<file path="src/rtl/axi_burst_master_if.sv">
// AXI4 memory-side bundle for one burst master port.
// The master modport is the burst engine; the slave modport is the memory side.
interface axi_burst_master_if #(
  parameter int ADDR_W = 32,
  parameter int DATA_W = 256
);
  logic              awid;
  logic [ADDR_W-1:0] awaddr;
  logic [7:0]        awlen;
  logic [2:0]        awsize;
  logic [1:0]        awburst;
  logic              awlock;
  logic [3:0]        awcache;
  logic [2:0]        awprot;
  logic [3:0]        awqos;
  logic              awvalid;
  logic              awready;

  logic [DATA_W-1:0]   wdata;
  logic [DATA_W/8-1:0] wstrb;
  logic                wlast;
  logic                wvalid;
  logic                wready;

  logic [1:0] bresp;
  logic       bvalid;
  logic       bready;

  logic              arid;
  logic [ADDR_W-1:0] araddr;
  logic [7:0]        arlen;
  logic [2:0]        arsize;
  logic [1:0]        arburst;
  logic              arlock;
  logic [3:0]        arcache;
  logic [2:0]        arprot;
  logic [3:0]        arqos;
  logic              arvalid;
  logic              arready;

  logic [DATA_W-1:0] rdata;
  logic [1:0]        rresp;
  logic              rlast;
  logic              rvalid;
  logic              rready;

  modport master (
    output awid, awaddr, awlen, awsize, awburst, awlock, awcache, awprot, awqos, awvalid,
    input  awready,
    output wdata, wstrb, wlast, wvalid,
    input  wready,
    input  bresp, bvalid,
    output bready,
    output arid, araddr, arlen, arsize, arburst, arlock, arcache, arprot, arqos, arvalid,
    input  arready,
    input  rdata, rresp, rlast, rvalid,
    output rready
  );

  modport slave (
    input  awid, awaddr, awlen, awsize, awburst, awlock, awcache, awprot, awqos, awvalid,
    output awready,
    input  wdata, wstrb, wlast, wvalid,
    output wready,
    output bresp, bvalid,
    input  bready,
    input  arid, araddr, arlen, arsize, arburst, arlock, arcache, arprot, arqos, arvalid,
    output arready,
    output rdata, rresp, rlast, rvalid,
    input  rready
  );
endinterface

</file>
<file path="src/rtl/axi_burst_master.sv">
// Turns one native-bus burst request into a single AXI4 INCR burst,
// one write or read in flight at a time.
module axi_burst_master #(
  parameter int ADDR_W = 32,
  parameter int DATA_W = 256,
  parameter int LEN_W  = 8
) (
  input  logic                clk,
  input  logic                rst,
  input  logic                databus_valid,
  input  logic [ADDR_W-1:0]   databus_addr,
  input  logic [DATA_W-1:0]   databus_wdata,
  input  logic [DATA_W/8-1:0] databus_wstrb,
  input  logic [LEN_W-1:0]    dma_len,
  output logic                databus_ready,
  output logic [DATA_W-1:0]   databus_rdata,
  output logic                error,
  axi_burst_master_if.master  m_axi
);

  localparam int              OFF_W    = $clog2(DATA_W / 8);
  localparam logic [2:0]      AX_SIZE  = 3'(OFF_W);
  localparam logic [ADDR_W-1:0] OFF_MASK = ADDR_W'((64'd1 << OFF_W) - 64'd1);

  typedef enum logic [2:0] {
    IDLE   = 3'd0,
    W_ADDR = 3'd1,
    W_DATA = 3'd2,
    W_RESP = 3'd3,
    R_ADDR = 3'd4,
    R_DATA = 3'd5,
    DONE   = 3'd6
  } state_t;

  state_t            state_r;
  logic [ADDR_W-1:0] addr_r;
  logic [LEN_W-1:0]  len_r;
  logic [LEN_W-1:0]  count_r;
  logic              awvalid_r;
  logic              wvalid_r;
  logic              bready_r;
  logic              arvalid_r;
  logic              rready_r;
  logic              last_beat_s;

  assign last_beat_s = (count_r == len_r);

  assign m_axi.awid    = 1'b0;
  assign m_axi.awaddr  = addr_r;
  assign m_axi.awlen   = 8'(len_r);
  assign m_axi.awsize  = AX_SIZE;
  assign m_axi.awburst = 2'b01;
  assign m_axi.awlock  = 1'b0;
  assign m_axi.awcache = 4'b0011;
  assign m_axi.awprot  = 3'b000;
  assign m_axi.awqos   = 4'b0000;
  assign m_axi.awvalid = awvalid_r;

  // Write data comes straight from the requester; wvalid is masked on ready-pulse cycles.
  assign m_axi.wdata  = databus_wdata;
  assign m_axi.wstrb  = databus_wstrb;
  assign m_axi.wlast  = wvalid_r & last_beat_s;
  assign m_axi.wvalid = wvalid_r;
  assign m_axi.bready = bready_r;

  assign m_axi.arid    = 1'b0;
  assign m_axi.araddr  = addr_r;
  assign m_axi.arlen   = 8'(len_r);
  assign m_axi.arsize  = AX_SIZE;
  assign m_axi.arburst = 2'b01;
  assign m_axi.arlock  = 1'b0;
  assign m_axi.arcache = 4'b0011;
  assign m_axi.arprot  = 3'b000;
  assign m_axi.arqos   = 4'b0000;
  assign m_axi.arvalid = arvalid_r;
  assign m_axi.rready  = rready_r;

  // Burst sequencer: latches the request, drives the AXI handshakes, pulses databus_ready per beat.
  always_ff @(posedge clk or negedge rst) begin
    if (!rst) begin
      state_r       <= IDLE;
      addr_r        <= {ADDR_W{1'b0}};
      len_r         <= {LEN_W{1'b0}};
      count_r       <= {LEN_W{1'b0}};
      awvalid_r     <= 1'b0;
      wvalid_r      <= 1'b0;
      bready_r      <= 1'b0;
      arvalid_r     <= 1'b0;
      rready_r      <= 1'b0;
      databus_ready <= 1'b0;
      databus_rdata <= {DATA_W{1'b0}};
      error         <= 1'b0;
    end else begin
      databus_ready <= 1'b0;
      case (state_r)
        IDLE: begin
          if (databus_valid) begin
            addr_r  <= databus_addr & ~OFF_MASK;
            len_r   <= dma_len;
            count_r <= {LEN_W{1'b0}};
            error   <= 1'b0;
            if (|databus_wstrb) begin
              awvalid_r <= 1'b1;
              state_r   <= W_ADDR;
            end else begin
              arvalid_r <= 1'b1;
              state_r   <= R_ADDR;
            end
          end
        end
        W_ADDR: begin
          if (m_axi.awready) begin
            awvalid_r <= 1'b0;
            wvalid_r  <= 1'b1;
            state_r   <= W_DATA;
          end
        end
        W_DATA: begin
          if (wvalid_r && m_axi.wready) begin
            wvalid_r <= 1'b0;
            if (last_beat_s) begin
              bready_r <= 1'b1;
              state_r  <= W_RESP;
            end else begin
              databus_ready <= 1'b1;
              count_r       <= count_r + LEN_W'(1);
            end
          end else if (!wvalid_r) begin
            // Requester has had the ready-pulse cycle to present the next beat.
            wvalid_r <= 1'b1;
          end
        end
        W_RESP: begin
          if (m_axi.bvalid) begin
            bready_r      <= 1'b0;
            databus_ready <= 1'b1;
            error         <= error | (m_axi.bresp != 2'b00);
            state_r       <= DONE;
          end
        end
        R_ADDR: begin
          if (m_axi.arready) begin
            arvalid_r <= 1'b0;
            rready_r  <= 1'b1;
            state_r   <= R_DATA;
          end
        end
        R_DATA: begin
          if (m_axi.rvalid) begin
            databus_rdata <= m_axi.rdata;
            databus_ready <= 1'b1;
            if (m_axi.rlast || last_beat_s) begin
              // A short burst (rlast before the requested length) is flagged as an error.
              rready_r <= 1'b0;
              error    <= error | (m_axi.rresp != 2'b00) | !last_beat_s;
              state_r  <= DONE;
            end else begin
              error   <= error | (m_axi.rresp != 2'b00);
              count_r <= count_r + LEN_W'(1);
            end
          end
        end
        DONE: begin
          state_r <= IDLE;
        end
        default: begin
          state_r <= IDLE;
        end
      endcase
    end
  end

endmodule
</file>
<file path="src/flat_wrapper.sv">
// flat-port wrapper written by rule: the top's interface ports become plain ports
module axi_burst_master_flat 
#(
  parameter int ADDR_W = 32,
  parameter int DATA_W = 256,
  parameter int LEN_W  = 8
)
  (clk, rst, databus_valid, databus_addr, databus_wdata, databus_wstrb, dma_len, databus_ready, databus_rdata, error, m_axi_awid, m_axi_awaddr, m_axi_awlen, m_axi_awsize, m_axi_awburst, m_axi_awlock, m_axi_awcache, m_axi_awprot, m_axi_awqos, m_axi_awvalid, m_axi_awready, m_axi_wdata, m_axi_wstrb, m_axi_wlast, m_axi_wvalid, m_axi_wready, m_axi_bresp, m_axi_bvalid, m_axi_bready, m_axi_arid, m_axi_araddr, m_axi_arlen, m_axi_arsize, m_axi_arburst, m_axi_arlock, m_axi_arcache, m_axi_arprot, m_axi_arqos, m_axi_arvalid, m_axi_arready, m_axi_rdata, m_axi_rresp, m_axi_rlast, m_axi_rvalid, m_axi_rready);
  axi_burst_master_if #(.ADDR_W(ADDR_W), .DATA_W(DATA_W)) m_axi_i ();
  input  logic clk;
  input  logic rst;
  input  logic databus_valid;
  input  logic [ADDR_W-1:0] databus_addr;
  input  logic [DATA_W-1:0] databus_wdata;
  input  logic [DATA_W/8-1:0] databus_wstrb;
  input  logic [LEN_W-1:0] dma_len;
  output logic databus_ready;
  output logic [DATA_W-1:0] databus_rdata;
  output logic error;
  output wire logic [$bits(m_axi_i.awid)-1:0] m_axi_awid;
  output wire logic [$bits(m_axi_i.awaddr)-1:0] m_axi_awaddr;
  output wire logic [$bits(m_axi_i.awlen)-1:0] m_axi_awlen;
  output wire logic [$bits(m_axi_i.awsize)-1:0] m_axi_awsize;
  output wire logic [$bits(m_axi_i.awburst)-1:0] m_axi_awburst;
  output wire logic [$bits(m_axi_i.awlock)-1:0] m_axi_awlock;
  output wire logic [$bits(m_axi_i.awcache)-1:0] m_axi_awcache;
  output wire logic [$bits(m_axi_i.awprot)-1:0] m_axi_awprot;
  output wire logic [$bits(m_axi_i.awqos)-1:0] m_axi_awqos;
  output wire logic [$bits(m_axi_i.awvalid)-1:0] m_axi_awvalid;
  input wire logic [$bits(m_axi_i.awready)-1:0] m_axi_awready;
  output wire logic [$bits(m_axi_i.wdata)-1:0] m_axi_wdata;
  output wire logic [$bits(m_axi_i.wstrb)-1:0] m_axi_wstrb;
  output wire logic [$bits(m_axi_i.wlast)-1:0] m_axi_wlast;
  output wire logic [$bits(m_axi_i.wvalid)-1:0] m_axi_wvalid;
  input wire logic [$bits(m_axi_i.wready)-1:0] m_axi_wready;
  input wire logic [$bits(m_axi_i.bresp)-1:0] m_axi_bresp;
  input wire logic [$bits(m_axi_i.bvalid)-1:0] m_axi_bvalid;
  output wire logic [$bits(m_axi_i.bready)-1:0] m_axi_bready;
  output wire logic [$bits(m_axi_i.arid)-1:0] m_axi_arid;
  output wire logic [$bits(m_axi_i.araddr)-1:0] m_axi_araddr;
  output wire logic [$bits(m_axi_i.arlen)-1:0] m_axi_arlen;
  output wire logic [$bits(m_axi_i.arsize)-1:0] m_axi_arsize;
  output wire logic [$bits(m_axi_i.arburst)-1:0] m_axi_arburst;
  output wire logic [$bits(m_axi_i.arlock)-1:0] m_axi_arlock;
  output wire logic [$bits(m_axi_i.arcache)-1:0] m_axi_arcache;
  output wire logic [$bits(m_axi_i.arprot)-1:0] m_axi_arprot;
  output wire logic [$bits(m_axi_i.arqos)-1:0] m_axi_arqos;
  output wire logic [$bits(m_axi_i.arvalid)-1:0] m_axi_arvalid;
  input wire logic [$bits(m_axi_i.arready)-1:0] m_axi_arready;
  input wire logic [$bits(m_axi_i.rdata)-1:0] m_axi_rdata;
  input wire logic [$bits(m_axi_i.rresp)-1:0] m_axi_rresp;
  input wire logic [$bits(m_axi_i.rlast)-1:0] m_axi_rlast;
  input wire logic [$bits(m_axi_i.rvalid)-1:0] m_axi_rvalid;
  output wire logic [$bits(m_axi_i.rready)-1:0] m_axi_rready;
  assign m_axi_awid = m_axi_i.awid;
  assign m_axi_awaddr = m_axi_i.awaddr;
  assign m_axi_awlen = m_axi_i.awlen;
  assign m_axi_awsize = m_axi_i.awsize;
  assign m_axi_awburst = m_axi_i.awburst;
  assign m_axi_awlock = m_axi_i.awlock;
  assign m_axi_awcache = m_axi_i.awcache;
  assign m_axi_awprot = m_axi_i.awprot;
  assign m_axi_awqos = m_axi_i.awqos;
  assign m_axi_awvalid = m_axi_i.awvalid;
  assign m_axi_i.awready = m_axi_awready;
  assign m_axi_wdata = m_axi_i.wdata;
  assign m_axi_wstrb = m_axi_i.wstrb;
  assign m_axi_wlast = m_axi_i.wlast;
  assign m_axi_wvalid = m_axi_i.wvalid;
  assign m_axi_i.wready = m_axi_wready;
  assign m_axi_i.bresp = m_axi_bresp;
  assign m_axi_i.bvalid = m_axi_bvalid;
  assign m_axi_bready = m_axi_i.bready;
  assign m_axi_arid = m_axi_i.arid;
  assign m_axi_araddr = m_axi_i.araddr;
  assign m_axi_arlen = m_axi_i.arlen;
  assign m_axi_arsize = m_axi_i.arsize;
  assign m_axi_arburst = m_axi_i.arburst;
  assign m_axi_arlock = m_axi_i.arlock;
  assign m_axi_arcache = m_axi_i.arcache;
  assign m_axi_arprot = m_axi_i.arprot;
  assign m_axi_arqos = m_axi_i.arqos;
  assign m_axi_arvalid = m_axi_i.arvalid;
  assign m_axi_i.arready = m_axi_arready;
  assign m_axi_i.rdata = m_axi_rdata;
  assign m_axi_i.rresp = m_axi_rresp;
  assign m_axi_i.rlast = m_axi_rlast;
  assign m_axi_i.rvalid = m_axi_rvalid;
  assign m_axi_rready = m_axi_i.rready;
  axi_burst_master #(.ADDR_W(ADDR_W), .DATA_W(DATA_W), .LEN_W(LEN_W)) u_core (.clk(clk), .rst(rst), .databus_valid(databus_valid), .databus_addr(databus_addr), .databus_wdata(databus_wdata), .databus_wstrb(databus_wstrb), .dma_len(dma_len), .databus_ready(databus_ready), .databus_rdata(databus_rdata), .error(error), .m_axi(m_axi_i));
endmodule
</file>
<file path="config.mk">
export PLATFORM = ihp-sg13g2
export DESIGN_NAME = axi_burst_master_flat
export DESIGN_NICKNAME = d
export VERILOG_FILES = /design/src/rtl/axi_burst_master_if.sv /design/src/rtl/axi_burst_master.sv /design/src/flat_wrapper.sv
export SDC_FILE = /design/constraint.sdc
export NUM_CORES = 1
export LEC_CHECK = 0
export BUFFER_PORTS_ARGS = -buffer_cell sg13g2_buf_2
export CAP_MARGIN = 20
export CORE_AREA = 17 17 417 420
export DETAILED_ROUTE_END_ITERATION = 10
export DIE_AREA = 0 0 434 437
export SLEW_MARGIN = 20
export SYNTH_ARGS = -nofsm -noshare
export SYNTH_HDL_FRONTEND = slang
export SYNTH_SLANG_ARGS = --single-unit
</file>
<file path="constraint.sdc">
create_clock -name clk -period 1.63 [get_ports clk]
set_input_delay 0.0815 -clock clk [delete_from_list [all_inputs] [get_ports clk]]
set_output_delay 0.0815 -clock clk [all_outputs]
set_load 0.05 [all_outputs]
</file>
<file path="ihp-sg13g2_excerpts/config.mk">
# From ihp-sg13g2/config.mk (excerpt)
# The design's config.mk overrides what is set with ?=.
export DONT_USE_CELLS += \
sg13g2_lgcp_1 \
sg13g2_sighold \
sg13g2_slgcp_1 \
sg13g2_dfrbp_2
export CORE_MARGIN ?= 17.5
export PLACE_DENSITY ?= 0.65
export MIN_ROUTING_LAYER    ?= Metal2
export MAX_ROUTING_LAYER    ?= Metal5
</file>
<file path="ihp-sg13g2_excerpts/tech.lef">
# From ihp-sg13g2/lef/sg13g2_tech.lef (excerpt)
LAYER Metal2
  TYPE ROUTING ;
  DIRECTION VERTICAL ;
  PITCH 0.48 ;
  WIDTH 0.20 ;
END Metal2
LAYER Metal3
  TYPE ROUTING ;
  DIRECTION HORIZONTAL ;
  PITCH 0.42 ;
  WIDTH 0.20 ;
END Metal3
LAYER Metal4
  TYPE ROUTING ;
  DIRECTION VERTICAL ;
  PITCH 0.48 ;
  WIDTH 0.20 ;
END Metal4
LAYER Metal5
  TYPE ROUTING ;
  DIRECTION HORIZONTAL ;
  PITCH 0.42 ;
  WIDTH 0.20 ;
END Metal5
# From ihp-sg13g2/lef/sg13g2_stdcell.lef (excerpt)
SITE CoreSite
  CLASS CORE ;
  SIZE 0.48 BY 3.78 ;
END CoreSite
</file>
<file path="ihp-sg13g2_excerpts/setRC.tcl">
# From ihp-sg13g2/setRC.tcl (excerpt)
# Resistance in kohm and capacitance in pF, per um of wire. Final timing uses extracted values instead.
set_layer_rc -layer Metal2 -resistance 2.53519E-03 -capacitance 1.69121E-04
set_layer_rc -layer Metal3 -resistance 1.54329E-03 -capacitance 1.82832E-04
set_layer_rc -layer Metal4 -resistance 6.31424E-04 -capacitance 1.66454E-04
set_layer_rc -layer Metal5 -resistance 6.84051E-04 -capacitance 8.57431E-05
set_wire_rc -signal -resistance 2.07259E-03 -capacitance 1.73072E-04
set_wire_rc -clock -resistance 2.48603E-03 -capacitance 1.44812E-04
</file>
<file path="ihp-sg13g2_excerpts/cells.lib">
/* Excerpt of the cell library that the flow read, with its values unchanged. It holds, for a
   selection of cell families, the type with the most instances after synthesis of run 1. Some cells
   of the worst setup path after synthesis of run 1 are included. Some of that path's arcs have
   their delay table, with only the index points near the path's slews and loads. Where several
   tables fit an arc's edges, the slowest sets its delay; tables that set no delay on this path are
   left out. Other cells, attributes and tables are omitted. */
/* ihp-sg13g2/lib/sg13g2_stdcell_typ_1p20V_25C.lib */
library (sg13g2_stdcell_typ_1p20V_25C) {
  delay_model : table_lookup;
  capacitive_load_unit (1,pf);
  leakage_power_unit : "1pW";
  time_unit : "1ns";
  voltage_unit : "1V";
  input_threshold_pct_fall : 50;
  input_threshold_pct_rise : 50;
  nom_temperature : 25;
  nom_voltage : 1.2;
  output_threshold_pct_fall : 50;
  output_threshold_pct_rise : 50;
  slew_lower_threshold_pct_fall : 20;
  slew_lower_threshold_pct_rise : 20;
  slew_upper_threshold_pct_fall : 80;
  slew_upper_threshold_pct_rise : 80;
  operating_conditions (sg13g2_stdcell_typ_1p20V_25C) {
    process : 1;
    temperature : 25;
    voltage : 1.2;
  }
  lu_table_template (TIMING_DELAY_7x7ds1) {
    variable_1 : input_net_transition;
    variable_2 : total_output_net_capacitance;
  }
  cell (sg13g2_a22oi_1) {
    area : 10.8486;
    pin (Y) {
      direction : "output";
      function : "!((A1*A2)+(B1*B2))";
      timing () {
        related_pin : "A2";
        timing_sense : negative_unate;
        timing_type : combinational;
        when : "(A1 * B1)";
        cell_fall (TIMING_DELAY_7x7ds1) {
          index_1 ("0.174, 0.3294, 0.6408");
          index_2 ("0.001, 0.0234, 0.039");
          values ( \
            "0.0991092, 0.213344, 0.280313", \
            "0.128457, 0.267354, 0.341973", \
            "0.169431, 0.35269, 0.443231" \
          );
        }
      }
    }
    pin (A1) {
      direction : "input";
      capacitance : 0.00310361;
    }
    pin (A2) {
      direction : "input";
      capacitance : 0.00309569;
    }
    pin (B1) {
      direction : "input";
      capacitance : 0.00303787;
    }
    pin (B2) {
      direction : "input";
      capacitance : 0.00301539;
    }
  }
  cell (sg13g2_buf_1) {
    area : 7.2576;
    cell_leakage_power : 110.317;
    pin (X) {
      direction : "output";
      function : "A";
    }
    pin (A) {
      direction : "input";
      capacitance : 0.00226339;
    }
  }
  cell (sg13g2_buf_4) {
    area : 14.5152;
    pin (X) {
      direction : "output";
      function : "A";
      timing () {
        related_pin : "A";
        timing_sense : positive_unate;
        timing_type : combinational;
        cell_fall (TIMING_DELAY_7x7ds1) {
          index_1 ("0.0186, 0.0966, 0.174");
          index_2 ("0.001, 0.0936");
          values ( \
            "0.0624446, 0.126646", \
            "0.0998451, 0.165055", \
            "0.124525, 0.191821" \
          );
        }
      }
    }
    pin (A) {
      direction : "input";
      capacitance : 0.00370215;
    }
  }
  cell (sg13g2_dfrbpq_1) {
    area : 48.9888;
    cell_leakage_power : 510.516;
    pin (Q) {
      direction : "output";
      function : "IQ";
      timing () {
        related_pin : "CLK";
        timing_sense : non_unate;
        timing_type : rising_edge;
        cell_rise (TIMING_DELAY_7x7ds1) {
          index_1 ("0.0186, 0.0966, 0.174");
          index_2 ("0.0234, 0.039, 0.0648, 0.108");
          values ( \
            "0.221556, 0.264872, 0.336742, 0.456284", \
            "0.259702, 0.303134, 0.374646, 0.494267", \
            "0.28525, 0.328671, 0.400172, 0.519756" \
          );
        }
      }
    }
    pin (CLK) {
      direction : "input";
      capacitance : 0.00276968;
    }
    pin (D) {
      direction : "input";
      capacitance : 0.00141962;
    }
    pin (RESET_B) {
      direction : "input";
      capacitance : 0.00508666;
    }
    ff (IQ,IQN) {
      clear : "RESET_B'";
      clocked_on : "CLK";
      next_state : "D";
    }
  }
  cell (sg13g2_mux2_1) {
    area : 18.144;
    cell_leakage_power : 246.339;
    pin (X) {
      direction : "output";
      function : "(!S*A0)+(S*A1)";
      timing () {
        related_pin : "A0";
        timing_sense : positive_unate;
        timing_type : combinational;
        cell_fall (TIMING_DELAY_7x7ds1) {
          index_1 ("0.0186, 0.0966, 0.174");
          index_2 ("0.001, 0.0234");
          values ( \
            "0.0971854, 0.171616", \
            "0.128783, 0.204304", \
            "0.152721, 0.23051" \
          );
        }
      }
    }
    pin (A0) {
      direction : "input";
      capacitance : 0.00278055;
    }
    pin (A1) {
      direction : "input";
      capacitance : 0.00288461;
    }
    pin (S) {
      direction : "input";
      capacitance : 0.00505031;
    }
  }
  cell (sg13g2_nor2_1) {
    area : 7.2576;
    cell_leakage_power : 82.9235;
    pin (Y) {
      direction : "output";
      function : "!(A+B)";
    }
    pin (A) {
      direction : "input";
      capacitance : 0.00304068;
    }
    pin (B) {
      direction : "input";
      capacitance : 0.00291906;
    }
  }
}
</file>
# [Word-level counts from Yosys, hierarchy flattened]
# Index checks and enable logic that the tools add are counted.
[classes] addsub=1 eq_ne=18 n_mux=45 bitwise_logic=4 reduce_logical=24
[op_table] cell="$mux W8" count=5
[op_table] cell="$reduce_or A32 Y1" count=1
[op_table] cell="$mux W3" count=9
[op_table] cell="$pmux W8 S3" count=1
[op_table] cell="$mux W1" count=22
[op_table] cell="$reduce_and A4 Y1" count=5
[op_table] cell="$pmux W3 S6" count=1
[op_table] cell="$ne A2 B2 Y1 const B" count=8
[op_table] cell="$reduce_bool A2 Y1" count=7
[op_table] cell="$pmux W1 S2" count=5
[op_table] cell="$add A8 B1 Y8 const B" count=1
[op_table] cell="$eq A8 B8 Y1" count=1
[op_table] cell="$ne A2 B1 Y1 const B" count=4
[op_table] cell="$reduce_and A8 Y1" count=1
[op_table] cell="$eq A3 B2 Y1 const B" count=2
[op_table] cell="$eq A3 B3 Y1 const B" count=2
[op_table] cell="$pmux W1 S3" count=2
[op_table] cell="$reduce_and A2 Y1" count=3
[op_table] cell="$reduce_and A6 Y1" count=1
[op_table] cell="$reduce_bool A3 Y1" count=2
[op_table] cell="$eq A3 B1 Y1 const B" count=1
[op_table] cell="$logic_not A3 Y1" count=1
[op_table] cell="$or A1 B1 Y1" count=3
[op_table] cell="$and A1 B1 Y1" count=1
[op_table] cell="other kinds (3)" count=3
[word_totals] register_bits=309 in_bits=597 out_inout_bits=668 wordCells=104

# [Longest topological paths before layout]
# Gate-level depths: netlist of run 1.
[depth] depth_word=6 mapped_depth=8 mapped_depth_nobuf=5

# [Worst setup path after synthesis of run 1]
# No wires, ideal clock.
[synth_timing] path_kind="reg-to-reg" startpoint="register u_core.len_r[3], in the netlist u_core.m_axi.arlen[3]" endpoint="register u_core.state_r[0]" setup_time_ps=122 t_arrival_ps=1175 required_ps=1508 slack_ps=333 path_stages_with_launch=7 path_buffers=1 synth_period_minus_slack_ps=1297 path_cell_list="dfrbpq_1 xor2_1 nor4_2 a22oi_1 buf_4 or2_1 mux2_1"
[synth_between] elab_chain_cells=4 elab_cells_between_ends=5 classes_between="3 x eq/ne; 2 x reduce/logical"
[synth_rtl] item="from (decl)" line="axi_burst_master.sv:37" rtl="logic [LEN_W-1:0] len_r;"
[synth_rtl] item="from (signal assigned)" line="axi_burst_master.sv:83" rtl="len_r <= {LEN_W{1'b0}};"
[synth_rtl] item="from (signal assigned)" line="axi_burst_master.sv:99" rtl="len_r <= dma_len;"
[synth_rtl] item="$eq A8 B8 Y1 *" line="axi_burst_master.sv:46" rtl="assign last_beat_s = (count_r == len_r);"
[synth_rtl] item="$logic_or A1 B1 Y1" line="axi_burst_master.sv:152" rtl="if (m_axi.rlast || last_beat_s) begin"
[synth_rtl] item="$ne A2 B1 Y1 (no source line)"
[synth_rtl] item="$reduce_and A8 Y1 (no source line) *"
[synth_rtl] item="to (signal assigned)" line="axi_burst_master.sv:156" rtl="state_r <= DONE;"
[synth_rtl] item="to (signal assigned)" line="axi_burst_master.sv:164" rtl="state_r <= IDLE;"
[synth_rtl] item="to (signal assigned)" line="axi_burst_master.sv:167" rtl="state_r <= IDLE;"
[synth_rtl] item="to (decl)" line="axi_burst_master.sv:35" rtl="state_t state_r;"
# Every way passes the cells marked *; elsewhere a longest branch is shown, timed or not.
# A chain may end at the register's enable or synchronous reset.

# [Final worst setup path of run 1]
[layout_timing] startpoint="register u_core.state_r[0]" endpoint="register u_core.databus_rdata[225]"
[layout_between] elab_chain_cells=2
[layout_rtl] item="from (signal assigned)" line="axi_burst_master.sv:81" rtl="state_r <= IDLE;"
[layout_rtl] item="from (signal assigned)" line="axi_burst_master.sv:104" rtl="state_r <= W_ADDR;"
[layout_rtl] item="from (signal assigned)" line="axi_burst_master.sv:107" rtl="state_r <= R_ADDR;"
[layout_rtl] item="$eq A3 B3 Y1" line="axi_burst_master.sv:95" rtl="case (state_r)"
[layout_rtl] item="$reduce_and A2 Y1 (no source line)"
[layout_rtl] item="to (signal assigned)" line="axi_burst_master.sv:91" rtl="databus_rdata <= {DATA_W{1'b0}};"
[layout_rtl] item="to (signal assigned)" line="axi_burst_master.sv:150" rtl="databus_rdata <= m_axi.rdata;"
[layout_rtl] item="to (decl)" line="axi_burst_master.sv:16" rtl="output logic [DATA_W-1:0] databus_rdata,"
# Every way passes these cells.

# [Cells and area after synthesis of run 1, for the excerpt's cell types]
[synth_cell_usage] lib_cell="buf_1" count=377 total_area_um2=2736.1
[synth_cell_usage] lib_cell="dfrbpq_1" count=309 total_area_um2=15137.5
[synth_cell_usage] lib_cell="mux2_1" count=294 total_area_um2=5334.3
[synth_cell_usage] lib_cell="nor2_1" count=20 total_area_um2=145.2
[synth_cell_usage] lib_cell="a22oi_1" count=9 total_area_um2=97.6
[synth_cell_usage] lib_cell="buf_4" count=8 total_area_um2=116.1
[synth_cell_usage] lib_cell="types not in the excerpt (29)" count=170 total_area_um2=1772.7
[synth_cell_usage] lib_cell="total" count=1187 total_area_um2=25339.6

# [Cell delays on the worst setup path before layout of run 1]
# No wires, ideal clock.
[synth_launch] path_kind="reg-to-reg" launch_clk_at_ns=0.0000
[synth_arcs] lib_cell="dfrbpq_1" pins="CLK -> Q" edge_in_out="rise -> rise" input_slew_ns=0.0000 output_load_pF=0.0604 cell_delay_ns=0.3155 out_arrival_ns=0.3155
[synth_arcs] lib_cell="xor2_1" pins="B -> X" edge_in_out="rise -> fall" input_slew_ns=0.2515 output_load_pF=0.0058 cell_delay_ns=0.1302 out_arrival_ns=0.4457
[synth_arcs] lib_cell="nor4_2" pins="A -> Y" edge_in_out="fall -> rise" input_slew_ns=0.0931 output_load_pF=0.0210 cell_delay_ns=0.2557 out_arrival_ns=0.7014
[synth_arcs] lib_cell="a22oi_1" pins="A2 -> Y" edge_in_out="rise -> fall" input_slew_ns=0.2378 output_load_pF=0.0036 cell_delay_ns=0.1253 out_arrival_ns=0.8267
[synth_arcs] lib_cell="buf_4" pins="A -> X" edge_in_out="fall -> fall" input_slew_ns=0.0837 output_load_pF=0.0305 cell_delay_ns=0.1144 out_arrival_ns=0.9410
[synth_arcs] lib_cell="or2_1" pins="A -> X" edge_in_out="fall -> fall" input_slew_ns=0.0396 output_load_pF=0.0092 cell_delay_ns=0.1243 out_arrival_ns=1.0654
[synth_arcs] lib_cell="mux2_1" pins="A0 -> X" edge_in_out="fall -> fall" input_slew_ns=0.0462 output_load_pF=0.0014 cell_delay_ns=0.1098 out_arrival_ns=1.1752
[synth_capture] t_arrival_ns=1.1752 required_ns=1.5082 slack_ns=0.3330

==> results of run 1 <==
## report_power, final
| part | switching [mW] | internal (mW) |
|---|---|---|
| Sequential | 1.49 | 15.2 |
| Combinational | 9.80 | 5.00 |
| Clock | 2.37 | 4.42 |
## stage by stage
step	power, mW	utilization (%)
final	38.3	23.1
after global routing	39.6	23.1
after CTS	38.3	23.1
after floorplan	26.8	-
after global placement	30.9	18.7
after detailed placement	31.0	18.7
## path summary, 6_finish.rpt
path,startpoint,to,slack (ps)
max,u_core.state_r[0],u_core.databus_rdata[225],140
min,m_axi_rresp[0],u_core.error,80
max reg2reg,u_core.state_r[0],u_core.databus_rdata[225],140
min reg2reg,u_core.m_axi.arvalid,u_core.m_axi.arvalid,300
max in group asynchronous,rst,u_core.databus_rdata[120],830
min in group asynchronous,rst,u_core.databus_rdata[221],260
## registers in the layout, summed over array words and instances, names as in the netlist
signal                cells
u_core.databus_rdata    256
u_core.m_axi.araddr      27
u_core.count_r            8
u_core.m_axi.arlen        8
u_core.state_r            3
u_core.databus_ready      1
u_core.error              1
u_core.m_axi.arvalid      1
u_core.m_axi.awvalid      1
u_core.m_axi.bready       1
u_core.m_axi.rready       1
u_core.m_axi.wvalid       1
## cell usage in the layout, fill, tap and decap left out, types with 6 or more instances in the layout
master	synthesis	final
tiehi	1	10
buf_8	4	7
o21ai_1	8	8
dfrbpq_1	309	309
buf_1	377	111
nand2_1	12	12
tielo	1	36
mux2_1	294	294
buf_4	8	6
dlygate4sd3_1	0	296
xor2_1	8	8
a21oi_1	7	7
buf_16	0	49
inv_1	15	15
and2_1	8	8
nand3b_1	9	9
a22oi_1	9	9
nor3_1	7	7
nand4_1	6	6
nand3_1	7	7
nor4_1	9	9
buf_2	33	716
a221oi_1	11	11
nor2_1	20	20
## what timing repair did
item                                   4_1_cts  5_1_grt
hold buffers                               295        1
endpoints found under the hold margin      296        1
resized for setup                            0        1
setup endpoints to repair                    0        8
## per-layer routing
layer | part of all wire (%) | track usage [%] | vias to the layer above
Metal1 | - | - | 5474
Metal2 | 49 | 14.3 | 5658
Metal3 | 47 | 11.1 | 248
Metal4 | 1.3 | 0.177 | 30
Metal5 | 2.1 | 0.514 | -
## Yosys cell counts (all sizes together) (9+ instances only)
cell,n,area (um^2)
inv,15,81.6
a22oi,9,97.6
mux2,294,5330
nor4,12,163
a221oi,11,160
nor2,20,145
nand2,13,98.0
nand3b,9,114
buf,422,3250
dfrbpq,309,15100
## kinds of logic after synthesis
logic type / after synthesis / synth area share (%)
other cells: 2 / 0.0573
simple gates: 100 / 3.90
flops: 309 / 59.7
mux: 294 / 21.1
xor+xnor: 8 / 0.458
buf+inv: 437 / 13.1
compound gates: 37 / 1.66
## worst max-delay path, stage by stage (launching register included)
cell and delay, ps:
dfrbpq_1 250, nand3b_1 130, nor2_1 140, buf_8 130, buf_8 90, buf_2 120, buf_1 260, mux2_1 240
## area by class of cell
class                      instances  area, um^2  share of cell area, %
sequential                       309       15100                   40.9
timing repair buffer            1135       12400                   33.4
multi-input combinational        439        6860                   18.5
clock buffer                      50        2250                   6.07
tie                               46         334                  0.902
inverter                          15        81.6                  0.221
==> results.sh, run 1 <==
export IMPL_final_nets=2591
export IMPL_grt_pass1_vias=12700
export IMPL_worstSetupPathType="register to register"
export IMPL_hold_class="input pin to register"
export IMPL_cts_max_level=3
export IMPL_drt_iter0_markers=585
export IMPL_period_needed_ps=1490
export IMPL_fin_crit_sh_pct=91.7
export IMPL_route_vias_total=11400
export IMPL_chipWidth_um=434
export IMPL_antenna_found_initial=2
export IMPL_reg2regPathDepth=7
export IMPL_critPathMaxFanout=8
export IMPL_cts_path_max_buffers=3
export IMPL_synth_seq_cells=309
export IMPL_finalWeightedCongestion=0.611
export IMPL_tns_ps=0
export IMPL_ctsRootBufferMaster="buf_16"
export IMPL_max_cap_violations=0
export IMPL_die_area_mm2=0.190
export IMPL_routed_wl_metal4_um=1320
export IMPL_slew_headroom_pct=87.9
export IMPL_slew_violations=0
export IMPL_die_height_um=437
export IMPL_hold_viol=0
export IMPL_num_rows=106
export IMPL_cts_tree="built"
export IMPL_synth_ff_type="dfrbpq_1"
export IMPL_wl_metal2_um=49000
export IMPL_gr_total_overflow=0
export IMPL_cp_required_ps=1780
export IMPL_clk_pin_slew_ps=20
export IMPL_grt_setup_unrepaired="false"
export IMPL_port_buffers=701
export IMPL_insertedDiodeCount=0
export IMPL_first_pass_iters=7
export IMPL_start_util_pct=15.8
export IMPL_power_leakage_nw=8050
export IMPL_io_pins=1265
export IMPL_synth_area_mm2=0.0253
export IMPL_ys_seq_area_share_pct=59.7
export IMPL_final_area_mm2=0.0370
export IMPL_finalSetupViolCount=0
export IMPL_place_ws_ps=83.9
export IMPL_tap_cells=0
export IMPL_clock_latency_ps=280
export IMPL_grt_max_degree=9
export IMPL_syn_area_per_cell_um2=21.3
export IMPL_cts_setup_buffers=0
export IMPL_wl_metal3_um=47300
export IMPL_hpwl_um=79900
export IMPL_power_per_cell_area_mw_per_mm2=1030
export IMPL_grt_pass1_wl_um=129000
export IMPL_ant_nets=0
export IMPL_status="finished clean"
export IMPL_yosys_warnings=1
export IMPL_worst_slack_ps=135
export IMPL_finalNonFillerCells=1994
export IMPL_maxClockFrequency_mhz=669
export IMPL_dp_cells=1648
export IMPL_worst_ir_drop_vdd_v=0.0111
export IMPL_num_fill_cells=10700
export IMPL_place_area_mm2=0.0299
export IMPL_crit_arrival_ps=1650
export IMPL_wl_per_cell_um=50.0
export IMPL_grt_use_total_pct=6.47
export IMPL_worst_slew_pin_slew_ps=304
export IMPL_drive_gt1_share_pct=39.5
export IMPL_cts_buffers=48
export IMPL_syn_inst=1187
export IMPL_drc=0
export IMPL_core_mm2=0.160
export IMPL_totalWireLength_um=99700
export IMPL_holdWs_ps=78.6
export IMPL_syn2layout_area_growth_pct=46.1
export IMPL_start_kind="register"
export IMPL_skew_ps=8.38
export IMPL_hold_depth=4
export IMPL_viasPerCell=5.72
export IMPL_end_kind="register"
export IMPL_drv_fanout=0
export IMPL_cts_sinks=309
export IMPL_ys_types=35
No activity file was read; power rests on OpenSTA's default activity.
==> inputs of run 2 (changes only) <==
--- a/config.mk
+++ b/config.mk
@@ -5,11 +5,12 @@
 export SDC_FILE = /design/constraint.sdc
 export NUM_CORES = 1
 export LEC_CHECK = 0
+export ABC_AREA = 1
 export BUFFER_PORTS_ARGS = -buffer_cell sg13g2_buf_2
 export CAP_MARGIN = 20
-export CORE_AREA = 17 17 417 420
+export CORE_AREA = 17 17 418 421
 export DETAILED_ROUTE_END_ITERATION = 10
-export DIE_AREA = 0 0 434 437
+export DIE_AREA = 0 0 435 438
 export SLEW_MARGIN = 20
 export SYNTH_ARGS = -nofsm -noshare
 export SYNTH_HDL_FRONTEND = slang
==> constraint.sdc (replaced) <==
create_clock -name clk -period 1.62 [get_ports clk]
set_input_delay 0.081 -clock clk [delete_from_list [all_inputs] [get_ports clk]]
set_output_delay 0.081 -clock clk [all_outputs]
set_load 0.05 [all_outputs]
==> results.sh, run 2 <==
export IMPL_status="finished clean"
export IMPL_wl_per_cell_um=51.6
export IMPL_max_cap_violations=0
export IMPL_slew_headroom_pct=88.9
export IMPL_tns_ps=0
export IMPL_first_pass_iters=4
export IMPL_place_ws_ps=29.7
export IMPL_synthTopCellsByCount="buf_1 (369), dfrbpq_1 (309), mux2_1 (291)"
export IMPL_route_vias_total=10900
export IMPL_grt_max_degree=9
export IMPL_final_nets=2591
export IMPL_cts_tree="built"
export IMPL_ys_seq_area_share_pct=59.6
export IMPL_gr_usage_metal3_pct=12.1
export IMPL_synth_area_mm2=0.0254
export IMPL_worst_slack_ps=101
export IMPL_maxClockFrequency_mhz=658
export IMPL_ant_nets=0
export IMPL_hold_viol=0
export IMPL_hpwl_um=84300
export IMPL_holdWs_ps=33.8
export IMPL_drc=0
export IMPL_yosysTopAreaCellShare_pct=59.6
export IMPL_grt_pass1_vias=12200
export IMPL_regMostFlops="u_core.databus_rdata"
export IMPL_skew_ps=22.7
export IMPL_power_per_cell_area_mw_per_mm2=1070
export IMPL_grt_setup_unrepaired="false"
export IMPL_dp_cells=1655
export IMPL_fin_crit_sh_pct=93.8
export IMPL_grt_pass1_wl_um=132000
export IMPL_cts_setup_buffers=0
export IMPL_insertedDiodeCount=0
export IMPL_yosysTopAreaCell="dfrbpq_1"
export IMPL_clock_latency_ps=290
export IMPL_crit_arrival_ps=1680
export IMPL_die_height_um=438
export IMPL_syn_area_per_cell_um2=21.2
export IMPL_port_buffers=701
export IMPL_final_common_cell="buf_2"
export IMPL_synthTopCellsByArea="dfrbpq_1 (60%), mux2_1 (21%), buf_1 (11%)"
export IMPL_num_rows=106
export IMPL_top_usage_layer="Metal2"
export IMPL_cts_max_level=3
export IMPL_grt_use_total_pct=6.65
export IMPL_power_leakage_nw=8070
export IMPL_finalWeightedCongestion=0.599
export IMPL_core_mm2=0.160
export IMPL_final_area_mm2=0.0368
export IMPL_yosys_warnings=1
export IMPL_cts_path_max_buffers=3
export IMPL_cp_slowest_stage_delay_ps=260
export IMPL_start_util_pct=15.8
export IMPL_finalSetupViolCount=0
export IMPL_gr_usage_metal2_pct=13.3
export IMPL_yosysMostFrequentCell="buf_1"
export IMPL_ys_types=30
export IMPL_final_cell_mix="buf_2 (728), dfrbpq_1 (309), mux2_1 (291)"
export IMPL_worst_slew_pin_slew_ps=279
export IMPL_chipWidth_um=435
export IMPL_largest_register_ffs=256
export IMPL_syn2layout_area_growth_pct=44.6
export IMPL_ctsRootBufferMaster="buf_16"
export IMPL_die_area_mm2=0.191
export IMPL_drv_fanout=0
export IMPL_worst_ir_drop_vdd_v=0.0127
export IMPL_worstSetupPathType="register to register"
export IMPL_tap_cells=0
export IMPL_period_needed_ps=1520
export IMPL_viasPerCell=5.48
export IMPL_drt_iter0_markers=639
export IMPL_gr_total_overflow=0
export IMPL_place_area_mm2=0.0298
export IMPL_io_pins=1265
export IMPL_end_kind="register"
export IMPL_synth_seq_cells=309
export IMPL_finalNonFillerCells=1994
export IMPL_grtUsagemetal4_pct=0.341
export IMPL_hold_class="input pin to register"
export IMPL_antenna_found_initial=5
export IMPL_clk_pin_slew_ps=30
export IMPL_cp_required_ps=1780
export IMPL_cts_sinks=309
export IMPL_cp_cell_sequence="inv_4, nor2_2, nand2_2, nor2_2, buf_8, buf_16, buf_2, buf_1, mux2_1"
export IMPL_totalWireLength_um=103000
export IMPL_syn_inst=1197
export IMPL_cts_buffers=48
export IMPL_start_kind="register"
export IMPL_critPathMaxFanout=8
export IMPL_crit_top_cell="nor2_2"
export IMPL_drive_gt1_share_pct=40.7
export IMPL_cp_slowest_cell="dfrbpq_1"
export IMPL_synth_ff_type="dfrbpq_1"
export IMPL_slew_violations=0
==> run 2: cell types whose count changed in the layout (fill, tap and decap cells not counted), sizes merged, moves of 8 or more <==
cell | before | now
a221oi | 11 | 0
a22oi | 9 | 1
buf | 889 | 868
inv | 15 | 24
nand2 | 13 | 53
nand3 | 7 | 16
nand3b | 9 | 0
nor2 | 20 | 53
nor4 | 12 | 0
xnor2 | 0 | 8
xor2 | 8 | 0
==> run 2: where the power goes <==
group / total (mW) / internal (mW) / switching [mW]
clock network: 6.88 / 4.44 / 2.43
registers: 17.0 / 15.4 / 1.53
logic: 15.5 / 5.22 / 10.2
==> run 2: through the flow <==
stage | total power, mW | utilization [%]
2_1_floorplan | 27.7 | -
3_3_place_gp | 31.9 | 18.6
3_5_place_dp | 31.9 | 18.6
4_1_cts | 39.3 | 22.8
5_1_grt | 40.7 | 22.9
6_report | 39.3 | 22.9
==> run 2: worst paths after layout <==
path	startpoint	slack (ps)	cells past startpoint	to
min in group asynchronous	rst	160	1	u_core.m_axi.araddr[18]
worst min-delay path	m_axi_rdata[56]	30	2	u_core.databus_rdata[56]
worst max-delay path	u_core.state_r[0]	100	9	u_core.databus_rdata[189]
max in group asynchronous	rst	920	3	u_core.databus_rdata[198]
worst min register to register	u_core.m_axi.arvalid	280	2	u_core.m_axi.arvalid
worst max register to register	u_core.state_r[0]	100	9	u_core.databus_rdata[189]
==> run 2: logic make-up (layout without fill, tap and decap cells) <==
kind of cell | after synthesis | in the layout | synth area share [%]
XOR/XNOR | 8 | 8 | 0.457
flip-flops | 309 | 309 | 59.6
multiplexers | 291 | 291 | 20.8
buffers and inverters | 428 | 1181 | 13.9
AO/OA/AOI/OAI | 14 | 14 | 0.585
AND/OR/NAND/NOR | 145 | 145 | 4.68
other | 2 | 46 | 0.0571
==> run 2: worst max-delay path: cells and delay by family, from the launching register on <==
family	cells	cell delay (ps)
DFF	1	260
buffers and inverters	5	620
and+or+nand+nor	3	300
muxes	1	220
==> run 2: layout make-up <==
type	count	area [um^2]
multi-input combinational	458	6740
clock buffer	50	2250
tie	46	334
sequential	309	15100
timing repair buffer	1107	12100
inverter	24	149
fill	10800	124000
==> run 2: per-layer routing <==
| metal | routed length [um] | vias up |
|---|---|---|
| Metal1 | - | 5406 |
| Metal2 | 46400 | 5267 |
| Metal4 | 1710 | 36 |
| Metal5 | 3580 | - |
| Metal3 | 51200 | 219 |
==> run 2: repair_timing <==
item                                    4_1_cts  5_1_grt
hold endpoints to repair                    283        6
hold buffers                                283        6
endpoints found under the setup margin        0       59
resized for setup                             0        1
==> inputs of run 3 (changes only) <==
--- a/config.mk
+++ b/config.mk
@@ -11,6 +11,7 @@
 export CORE_AREA = 17 17 418 421
 export DETAILED_ROUTE_END_ITERATION = 10
 export DIE_AREA = 0 0 435 438
+export MAX_ROUTING_LAYER = Metal4
 export SLEW_MARGIN = 20
 export SYNTH_ARGS = -nofsm -noshare
 export SYNTH_HDL_FRONTEND = slang
==> results.sh, run 3 (synthesized netlist as in run 2, its figures left out) <==
export IMPL_status="finished clean"
export IMPL_worstReg2RegEnd="u_core.databus_rdata[189]"
export IMPL_worst_ir_drop_vdd_v=0.0127
export IMPL_worstSetupPathType="register to register"
export IMPL_hold_depth=2
export IMPL_cts_sinks=309
export IMPL_r2r_start="u_core.state_r[0]"
export IMPL_cts_path_max_buffers=3
export IMPL_power_per_cell_area_mw_per_mm2=1070
export IMPL_start_util_pct=15.8
export IMPL_final_common_cell="buf_2"
export IMPL_cp_slowest_cell="dfrbpq_1"
export IMPL_clock_latency_ps=290
export IMPL_worstHoldEndpoint="u_core.databus_rdata[56]"
export IMPL_drv_fanout=0
export IMPL_ctsRootBufferMaster="buf_16"
export IMPL_core_mm2=0.160
export IMPL_gr_total_overflow=0
export IMPL_rrSetupSlack_ps=80
export IMPL_cts_max_level=3
export IMPL_hold_start="m_axi_rdata[56]"
export IMPL_gr_usage_metal2_pct=13.4
export IMPL_grt_setup_unrepaired="false"
export IMPL_die_area_mm2=0.191
export IMPL_skew_ps=22.4
export IMPL_syn2layout_area_growth_pct=44.7
export IMPL_cp_cell_sequence="inv_4, nor2_2, nand2_2, nor2_2, buf_8, buf_16, buf_2, buf_1, mux2_1"
export IMPL_io_pins=1265
export IMPL_drc=0
export IMPL_crit_arrival_ps=1700
export IMPL_cts_tree="built"
export IMPL_viasPerCell=5.48
export IMPL_slew_headroom_pct=88.5
export IMPL_hold_class="input pin to register"
export IMPL_tns_ps=0
export IMPL_reg2regPathDepth=9
export IMPL_cp_slowest_stage_delay_ps=260
export IMPL_finalWeightedCongestion=0.758
export IMPL_hpwl_um=84300
export IMPL_maxClockFrequency_mhz=651
export IMPL_num_rows=106
export IMPL_worst_slew_pin_slew_ps=287
export IMPL_period_needed_ps=1540
export IMPL_drive_gt1_share_pct=40.7
export IMPL_grt_use_total_pct=9.23
export IMPL_cts_buffers=48
export IMPL_top_usage_layer="Metal2"
export IMPL_tap_cells=0
export IMPL_finalSetupViolCount=0
export IMPL_totalWireLength_um=103000
export IMPL_largest_register_ffs=256
export IMPL_clk_pin_slew_ps=30
export IMPL_power_leakage_nw=8070
export IMPL_crit_top_cell="nor2_2"
export IMPL_final_nets=2591
export IMPL_max_cap_violations=0
export IMPL_gr_usage_metal3_pct=13.0
export IMPL_grt_max_degree=9
export IMPL_hold_viol=0
export IMPL_critPathMaxFanout=8
export IMPL_start_kind="register"
export IMPL_num_fill_cells=10800
export IMPL_regMostFlops="u_core.databus_rdata"
export IMPL_ant_nets=0
export IMPL_end_kind="register"
export IMPL_first_pass_iters=4
export IMPL_port_buffers=701
export IMPL_route_vias_total=11000
export IMPL_grt_pass1_wl_um=133000
export IMPL_power_mw=39.3
export IMPL_chipWidth_um=435
export IMPL_cp_required_ps=1780
export IMPL_drt_iter0_markers=566
export IMPL_antenna_found_initial=5
export IMPL_grt_pass1_vias=12300
export IMPL_die_height_um=438
export IMPL_slew_violations=0
export IMPL_final_cell_mix="buf_2 (728), dfrbpq_1 (309), mux2_1 (291)"
export IMPL_fin_crit_sh_pct=94.9
export IMPL_wl_per_cell_um=51.7
export IMPL_grtUsagemetal4_pct=0.352
## run 3: cell types whose count changed in the layout (fill, tap and decap cells not counted)
| cell | before | now |
|---|---|---|
| antennanp | 0 | 5 |
## run 3: cell type report
cell class / instances / area (um^2) / area share (%)
Sequential cell: 309 / 15100 / 41.2
Clock buffer: 50 / 2250 / 6.11
Multi-Input combinational cell: 458 / 6740 / 18.3
Tie cell: 46 / 334 / 0.908
Timing Repair Buffer: 1107 / 12100 / 33.0
Antenna cell: 5 / 27.2 / 0.0740
Inverter: 24 / 149 / 0.405
## run 3: per-layer routing
layer   routed length [um]  up-vias
Metal1                   -     5408
Metal2               46700     5367
Metal3               54700      181
Metal4                1810        0
Metal5                   0        -
## run 3: worst max-delay path by stage
stage / startpoint / endpoint / slack [ps]
3_5_place_dp: u_core.state_r[0] / u_core.databus_rdata[206] / 30
2_1_floorplan: u_core.m_axi.arlen[6] / u_core.count_r[0] / 390
3_3_place_gp: u_core.state_r[0] / u_core.databus_rdata[206] / 70
6_report: u_core.state_r[0] / u_core.databus_rdata[189] / 80
5_1_grt: u_core.state_r[0] / u_core.databus_rdata[29] / 20
4_1_cts: u_core.state_r[0] / u_core.databus_rdata[225] / 10
## run 3: stage by stage
stage / area (um^2) / utilization, % / hold WS, ps / setup slack (ps) / instances
final: 36800 / 22.9 / 33.5 / 83.3 / 1999
after global routing: 36800 / 22.9 / 8.49 / 15.9 / 1999
after CTS: 36600 / 22.8 / 0.524 / 13.9 / 1988
after detailed placement: 29800 / 18.6 / 162 / 29.7 / 1655
after global placement: 29800 / 18.6 / 162 / 68.9 / 1655
after floorplan: 25700 / - / 178 / 393 / 1241
## run 3: worst max-delay path: cells and delay by family, from the launching register on
family / cells / cell delay [ps]
buffers and inverters: 5 / 610
and+or+nand+nor: 3 / 310
DFF: 1 / 260
muxes: 1 / 220
## run 3: what timing repair did
| action | in CTS | in global routing |
|---|---|---|
| endpoints found under the hold margin | 283 | 6 |
| resized for setup | 0 | 1 |
| setup buffers | 0 | 0 |
| hold buffers | 283 | 6 |
| endpoints found under the setup margin | 0 | 59 |
## run 3: power by group
group / internal, mW / total, mW / switching [mW]
combinational: 5.22 / 15.5 / 10.3
clock: 4.44 / 6.88 / 2.43
sequential: 15.4 / 17.0 / 1.52
